File: config.mk
export PLATFORM = asap7
export DESIGN_NAME = food_tile_drawer
export DESIGN_NICKNAME = d
export VERILOG_FILES = /design/src/rtl/food_tile_drawer.sv
export SDC_FILE = /design/constraint.sdc
export NUM_CORES = 1
export LEC_CHECK = 0
export ABC_AREA = 1
export BUFFER_PORTS_ARGS = -buffer_cell BUFx4_ASAP7_75t_R
export CORE_MARGIN = 0.5
export CORE_UTILIZATION = 35
export CORNER = WC
export DETAILED_ROUTE_END_ITERATION = 12
export GPL_ROUTABILITY_DRIVEN = 1
export REMOVE_ABC_BUFFERS = 1
export SLEW_MARGIN = 0
export SYNTH_ARGS = -nofsm -noshare
export SYNTH_HDL_FRONTEND = slang
export SYNTH_SLANG_ARGS = --single-unit
File: constraint.sdc
# times in ps, capacitances in fF
create_clock -name clk -period 430 [get_ports clk]
set_input_delay 64.5 -clock clk [delete_from_list [all_inputs] [get_ports clk]]
set_output_delay 64.5 -clock clk [all_outputs]
set_load 1 [all_outputs]
File: src/rtl/food_tile_drawer.sv
// Sweeps one 16x16 food tile through the layout responder and writes coloured pixels to the framebuffer.
// Optional macro FOOD_DRAW_CLEAR_EN: value-0 pixels are written as BG_COLOR instead of being skipped.
module food_tile_drawer #(
    parameter int          GRID_W_BITS = 5,
    parameter int          GRID_H_BITS = 5,
    parameter int          COLOR_W     = 12,
    parameter logic [11:0] COLOR1      = 12'hFA0,
    parameter logic [11:0] COLOR2      = 12'hF00,
    parameter logic [11:0] COLOR3      = 12'hFFF,
    parameter logic [11:0] BG_COLOR    = 12'h000
) (
    input  logic                     clk,
    input  logic                     rst,
    input  logic                     start,
    input  logic [GRID_W_BITS-1:0]   tile_col,
    input  logic [GRID_H_BITS-1:0]   tile_row,
    input  logic [1:0]               food_type,
    output logic                     busy,
    output logic                     done,
    output logic [3:0]               lay_x,
    output logic [3:0]               lay_y,
    output logic [1:0]               lay_type,
    input  logic [1:0]               lay_value,
    output logic                     fb_valid,
    input  logic                     fb_ready,
    output logic [GRID_W_BITS+3:0]   fb_x,
    output logic [GRID_H_BITS+3:0]   fb_y,
    output logic [COLOR_W-1:0]       fb_color
);

    typedef enum logic [1:0] {IDLE, FETCH, WRITE, DONE} state_t;

    state_t                   state_q, state_d;
    logic [GRID_W_BITS-1:0]   col_q, col_d;
    logic [GRID_H_BITS-1:0]   row_q, row_d;
    logic [1:0]               type_q, type_d;
    logic [3:0]               px_q, px_d;
    logic [3:0]               py_q, py_d;
    logic [GRID_W_BITS+3:0]   fb_x_q, fb_x_d;
    logic [GRID_H_BITS+3:0]   fb_y_q, fb_y_d;
    logic [COLOR_W-1:0]       fb_color_q, fb_color_d;
    logic                     fb_valid_q, fb_valid_d;
    logic                     busy_q, busy_d;
    logic                     done_q, done_d;
    logic                     last_pix;
    logic                     write_pix;

    function automatic logic [COLOR_W-1:0] palette(input logic [1:0] v);
        case (v)
            2'd1:    palette = COLOR_W'(COLOR1);
            2'd2:    palette = COLOR_W'(COLOR2);
            2'd3:    palette = COLOR_W'(COLOR3);
            default: palette = COLOR_W'(BG_COLOR);
        endcase
    endfunction

    always_comb begin
        state_d    = state_q;
        col_d      = col_q;
        row_d      = row_q;
        type_d     = type_q;
        px_d       = px_q;
        py_d       = py_q;
        fb_x_d     = fb_x_q;
        fb_y_d     = fb_y_q;
        fb_color_d = fb_color_q;
        last_pix   = (px_q == 4'hF) && (py_q == 4'hF);
`ifdef FOOD_DRAW_CLEAR_EN
        write_pix  = 1'b1;
`else
        write_pix  = (lay_value != 2'd0);
`endif

        case (state_q)
            IDLE: begin
                if (start) begin
                    col_d   = tile_col;
                    row_d   = tile_row;
                    type_d  = food_type;
                    px_d    = 4'd0;
                    py_d    = 4'd0;
                    state_d = FETCH;
                end
            end
            FETCH: begin
                if (write_pix) begin
                    fb_x_d     = {col_q, px_q};
                    fb_y_d     = {row_q, py_q};
                    fb_color_d = palette(lay_value);
                    state_d    = WRITE;
                end else if (last_pix) begin
                    state_d = DONE;
                end else begin
                    {py_d, px_d} = {py_q, px_q} + 8'd1;
                end
            end
            WRITE: begin
                // Coordinates and colour stay frozen until the framebuffer takes the pixel.
                if (fb_ready) begin
                    if (last_pix) begin
                        state_d = DONE;
                    end else begin
                        {py_d, px_d} = {py_q, px_q} + 8'd1;
                        state_d      = FETCH;
                    end
                end
            end
            default: state_d = IDLE;
        endcase

        busy_d     = (state_d != IDLE);
        done_d     = (state_d == DONE);
        fb_valid_d = (state_d == WRITE);
    end

    always_ff @(posedge clk) begin
        if (rst) begin
            state_q    <= IDLE;
            col_q      <= '0;
            row_q      <= '0;
            type_q     <= '0;
            px_q       <= '0;
            py_q       <= '0;
            fb_x_q     <= '0;
            fb_y_q     <= '0;
            fb_color_q <= '0;
            fb_valid_q <= 1'b0;
            busy_q     <= 1'b0;
            done_q     <= 1'b0;
        end else begin
            state_q    <= state_d;
            col_q      <= col_d;
            row_q      <= row_d;
            type_q     <= type_d;
            px_q       <= px_d;
            py_q       <= py_d;
            fb_x_q     <= fb_x_d;
            fb_y_q     <= fb_y_d;
            fb_color_q <= fb_color_d;
            fb_valid_q <= fb_valid_d;
            busy_q     <= busy_d;
            done_q     <= done_d;
        end
    end

    assign busy     = busy_q;
    assign done     = done_q;
    assign fb_valid = fb_valid_q;
    assign fb_x     = fb_x_q;
    assign fb_y     = fb_y_q;
    assign fb_color = fb_color_q;
    assign lay_x    = px_q;
    assign lay_y    = py_q;
    assign lay_type = type_q;

endmodule

After elaboration in Yosys (flattened, before gate mapping)
Cells that the tools add are included.
- bits in registers: 55
- bits in latches: 0
- memory bits (writable): 0
- ROM bits: 0
- input port bits: 18
- output and inout port bits: 43
- logic and storage cells: 49
- memories kept: 0
- add/sub/neg operators: 1
- multiply operators: 0
- divide/modulo/power cells: 0
- $lt $le $gt $ge: 0
- equality and inequality tests: 12
- shift-type cells: 0
- multiplexer cells: 16
- bitwise logic cells: 0
- reductions and logical operators: 8
- operator list (operator ; count):
    $pmux 12 s3 ; 1
    $mux 4 ; 7
    $pmux 4 s3 ; 2
    $eq 2x2->1 const B ; 5
    $mux 2 ; 5
    $add 8x1->8 const B ; 1
    $eq 4x4->1 const B ; 2
    $ne 2x2->1 const B ; 3
    $pmux 2 s3 ; 1
    $eq 2x1->1 const B ; 2
    $reduce_and 2->1 ; 2
    $reduce_and 4->1 ; 1
    $reduce_bool 2->1 ; 2
    $reduce_bool 3->1 ; 1
    $logic_not 2->1 ; 1
    $logic_and 1x1->1 ; 1

Longest topological paths before layout
- depth in word-level cells: 6
- depth in mapped cells: 8
- depth with buffers taken out: 8

Worst setup path before layout
OpenSTA, ideal clock, no wires.
- kind: reg2reg
- start point: register state_q[0]
- end point: register py_q[3], in the netlist lay_y[3]
- data arrival time: 377.2 ps
- setup slack: 22.9 ps
- cell stages (with the launch flop): 6
- period minus slack after synthesis: 407.1 ps
- cell sequence: DFFHQNx1 XOR2x2 NOR2x2 AOI211x1 NAND2x1 AOI21x1
- longest elaborated chain between the ends: 3
- elaborated cells on any way between the ends: 9
- those cells by class: 5 x eq/ne; 1 x mux; 3 x reduce/logical
- ends and longest elaborated chain (what ; line ; source):
    from (decl) ; 33 ; state_t state_q, state_d;
    from (signal assigned) ; 131 ; state_q <= state_d;
    $eq 2x1->1, or another cell as far along ; 74 ; case (state_q)
    $ne 2x2->1 (no line) / $reduce_bool 3->1 (equally long branches) ; - ;
    $reduce_and 4->1 (no line) ; - ;
    to (signal assigned) ; 136 ; py_q <= py_d;
    to (decl) ; 38 ; logic [3:0] py_q, py_d;
Parallel ways exist; a longest one is shown, timed or not.
A chain may end at the register's enable or synchronous reset.

Final worst setup path
- start point: register state_q[1]
- end point: register fb_color_q[10], in the netlist fb_color[10]
- longest elaborated chain between the ends: 2
- ends and longest elaborated chain (what ; line ; source):
    $eq 2x1->1 ; 74 ;
    $reduce_and 2->1 (no line) ; - ;
    to (signal assigned) ; 139 ; fb_color_q <= fb_color_d;
    to (decl) ; 41 ; logic [COLOR_W-1:0] fb_color_q, fb_color_d;
Every way passes these cells.

==> out/qor.log <==
INFO  floorplanning  die_h=10.5µm
INFO  min_path       hold_end=lay_x[3]
INFO  setup_path     type_of_element_capturing_the_critical_path=register
INFO  yosys          post_synth_instance_area=31.6µm²
INFO  yosys          syn_inst=255
INFO  timing         total_negative_setup_slack=0ps
INFO  placed_design  post-dp-hpwl=389µm
INFO  layout         layout.nets=325
INFO  setup_path     r2r_end=fb_color[10]
INFO  timing         finalHoldViolCount=0
INFO  clock_network  postCtsSetupBuffers=0
INFO  yosys          synth_seq_cells=46
INFO  route          detailedRoute.firstIterationViolations=41
INFO  clock_network  clock_tree.htree_level_count=2
INFO  yosys          synth_top_cells_by_area=DFFHQNx1_ASAP7_75t_R, OA21x2_ASAP7_75t_R, INVx1_ASAP7_75t_R, AOI21x1_ASAP7_75t_R, NAND2x1_ASAP7_75t_R
INFO  placed_design  io_buffer_count=60
INFO  timing         final-max-slew-violation-count=0
INFO  min_path       min_path_cells=2
INFO  yosys          async_flop_share=0%
INFO  yosys          synth_cell_types=19
INFO  placed_design  gpl.final_weighted_congestion=0.511
INFO  timing         slew_at_the_pin_closest_to_its_max_slew_limit=96.7ps
INFO  setup_path     r2r_cells=7
INFO  setup_path     timing.critical_path.from_type=register
INFO  route          drt_first_pass_iters=2
INFO  route          route.vias.total=2104
INFO  clock_network  clock-root-buffer=BUFx2_ASAP7_75t_R
INFO  timing         period_needed=414ps
INFO  route          post_drt_via_cell_ratio=5.57
INFO  yosys          post-synth-top-area-cell=DFFHQNx1_ASAP7_75t_R
INFO  yosys          synth.most_common_cell=INVx1_ASAP7_75t_R
INFO  timing         layout_worst_path_cycle_share=96.2%
INFO  setup_path     timing_worst_setup_path_type=register to register
INFO  global_routing grt_start_max_net_pins=22
INFO  floorplanning  die_x=10.5µm
INFO  layout         antenna_cells=0
INFO  min_path       min_from=rst
INFO  route          final_wirelength=538µm
INFO  run            cap_violations=0
INFO  floorplanning  number_of_top_level_pins=61
INFO  floorplanning  floorplan_die_area=110µm²
INFO  clock_network  holdBufCountCts=0
INFO  yosys          ys_seq_area_share=42.5%
INFO  route          wl_m4=42µm
INFO  yosys          yosys-top-cells-count=INVx1_ASAP7_75t_R, DFFHQNx1_ASAP7_75t_R, OA21x2_ASAP7_75t_R
INFO  yosys          yosys.area.top_type_share=42.5%
INFO  clock_network  worstSkewPairLatency=87ps
INFO  setup_path     cp.arrival=480ps
INFO  timing         setup_violations=0
INFO  setup_path     crit_path_max_fanout=21
INFO  route          wl_m3=242µm
INFO  route          drt_drc_violations_left=0
INFO  clock_network  ctsLongestPathBuffers=2
INFO  timing         fmax=2420MHz
INFO  yosys          synth.avg_cell_area=0.124µm²
INFO  layout         finish.cell_count_without_fillers=378
INFO  yosys          synthesis.yosys.warnings=1
INFO  power          vdd_ir_drop_max=0.00210V
INFO  layout         multi_input_area=14.3µm²
INFO  timing         maxSlewHeadroom=69.8%
INFO  placed_design  count_of_placed_standard_cells_including_taps=370
INFO  layout         drive_gt1_share=44.5%
INFO  global_routing overflow=0
INFO  power          totalPowerFinal=248µW
INFO  global_routing global_route.usage.total=6.27%
INFO  global_routing grt_first_pass_wirelength=898µm
INFO  clock_network  cts_tree=built
INFO  route          drt-wirelength-per-cell=1.42µm
INFO  floorplanning  initial_utilization=35.3%
INFO  setup_path     critPathRequiredTime=496ps
INFO  clock_network  numCtsBuffers=5
INFO  route          route.antenna.remaining_nets=0
INFO  floorplanning  number_of_rows_in_the_core_area=35
INFO  min_path       worst_hold_path_type=input port to register
INFO  route          detail_route.wirelength.m2=231µm
INFO  timing         clock_skew=10.5ps
INFO  clock_network  cts_sinks=46
INFO  power          power_leakage=565nW
INFO  yosys          synth_flop_cell=DFFHQNx1_ASAP7_75t_R
INFO  setup_path     reg2reg_from=state_q[1]
INFO  outcome        status=finished, final reports clean
INFO  layout         area_growth_syn_to_layout=27.5%
INFO  floorplanning  core_area=89.3µm²
INFO  timing         unrepaired_setup_endpoints_after_global_routing=no
INFO  setup_path     reg2reg_setup_slack=16ps
INFO  layout         fillers=459
INFO  global_routing number_of_global_route_vias_before_repair=1968
INFO  power          power_density=6170mW/mm²
INFO  layout         final-seq-area=13.4µm²
INFO  clock_network  clk_pin_slew=75ps
routing by layer:
metal	vias to the layer above	global-route usage [%]	share of wire (%)
M7	-	0	0
M5	0	2.40	3.9
M6	0	0	0
M4	32	2.35	7.8
M3	91	11.4	45
M2	1085	14.7	43
M1	896	-	-
area by class of cell:
class	count	share of cell area [%]
Tap cell	70	5.07
Multi-Input combinational cell	136	35.5
Timing Repair Buffer	69	16.9
Inverter	49	5.32
Sequential cell	46	33.3
Clock inverter	1	0.797
Clock buffer	7	3.08
per-stage QoR:
step	utilization, %	hold WS, ps	setup slack (ps)	area, µm²
2_1_floorplan	-	55.8	-57.0	29.8
3_3_place_gp	43.2	80.7	13.6	38.6
3_5_place_dp	43.2	80.7	7.50	38.6
4_1_cts	45.0	6.82	10.3	40.2
5_1_grt	45.1	1.92	0.0360	40.3
6_report	45.1	9.90	16.3	40.3
registers in the layout, indices dropped and copies added (netlist names):
register	count
lay_type	2
state_q	2
done	1
row_q	5
lay_y	4
fb_color	3
fb_x	9
fb_y	9
busy	1
lay_x	4
fb_valid	1
col_q	5
worst max-delay path by stage:
| stage | start | endpoint |
|---|---|---|
| 6_report | state_q[1] | fb_color[10] |
| 5_1_grt | state_q[1] | fb_color[10] |
| 4_1_cts | state_q[1] | lay_x[2] |
| 3_5_place_dp | state_q[1] | fb_y[0] |
| 3_3_place_gp | state_q[1] | fb_x[2] |
| 2_1_floorplan | state_q[1] | lay_x[1] |
cell families after synthesis:
| logic type | synth area share (%) |
|---|---|
| flip-flops | 42.5 |
| AO/OA/AOI/OAI | 28.5 |
| buffers and inverters | 12.4 |
| XOR/XNOR | 1.02 |
| AND/OR/NAND/NOR | 15.6 |
report_power, final:
group / internal (mW) / switching (mW) / leakage, nW
Sequential: 0.110 / 0.00380 / 123
Combinational: 0.0268 / 0.0237 / 415
Clock: 0.0476 / 0.0358 / 26.4
worst max-delay path: stages (launching register included):
cell and delay (ps):
DFFHQNx1_ASAP7_75t_R 104, INVx1_ASAP7_75t_R 35, NOR2x1_ASAP7_75t_R 37, NAND2x1_ASAP7_75t_R 26, BUFx3_ASAP7_75t_R 53, INVx1_ASAP7_75t_R 22
BUFx3_ASAP7_75t_R 60, OA21x2_ASAP7_75t_R 50
cell usage in the layout, fill, tap and decap left out, types with 3 or more instances in the layout:
cell type	instances
INVx1_ASAP7_75t_R	49
NOR2x1_ASAP7_75t_R	9
BUFx4_ASAP7_75t_R	60
BUFx2_ASAP7_75t_R	12
AOI21x1_ASAP7_75t_R	17
AND3x1_ASAP7_75t_R	6
AO21x1_ASAP7_75t_R	8
OA21x2_ASAP7_75t_R	40
NAND3x1_ASAP7_75t_R	3
DFFHQNx1_ASAP7_75t_R	46
OA211x2_ASAP7_75t_R	6
OAI21x1_ASAP7_75t_R	10
NAND2x1_ASAP7_75t_R	20
AND2x2_ASAP7_75t_R	8
timing repair:
item | in CTS | in global routing
hold endpoints to repair | 0 | 0
setup endpoints to repair | 10 | 5
resized for setup | 1 | 1
Note: power is estimated with default switching activity, not from simulation.
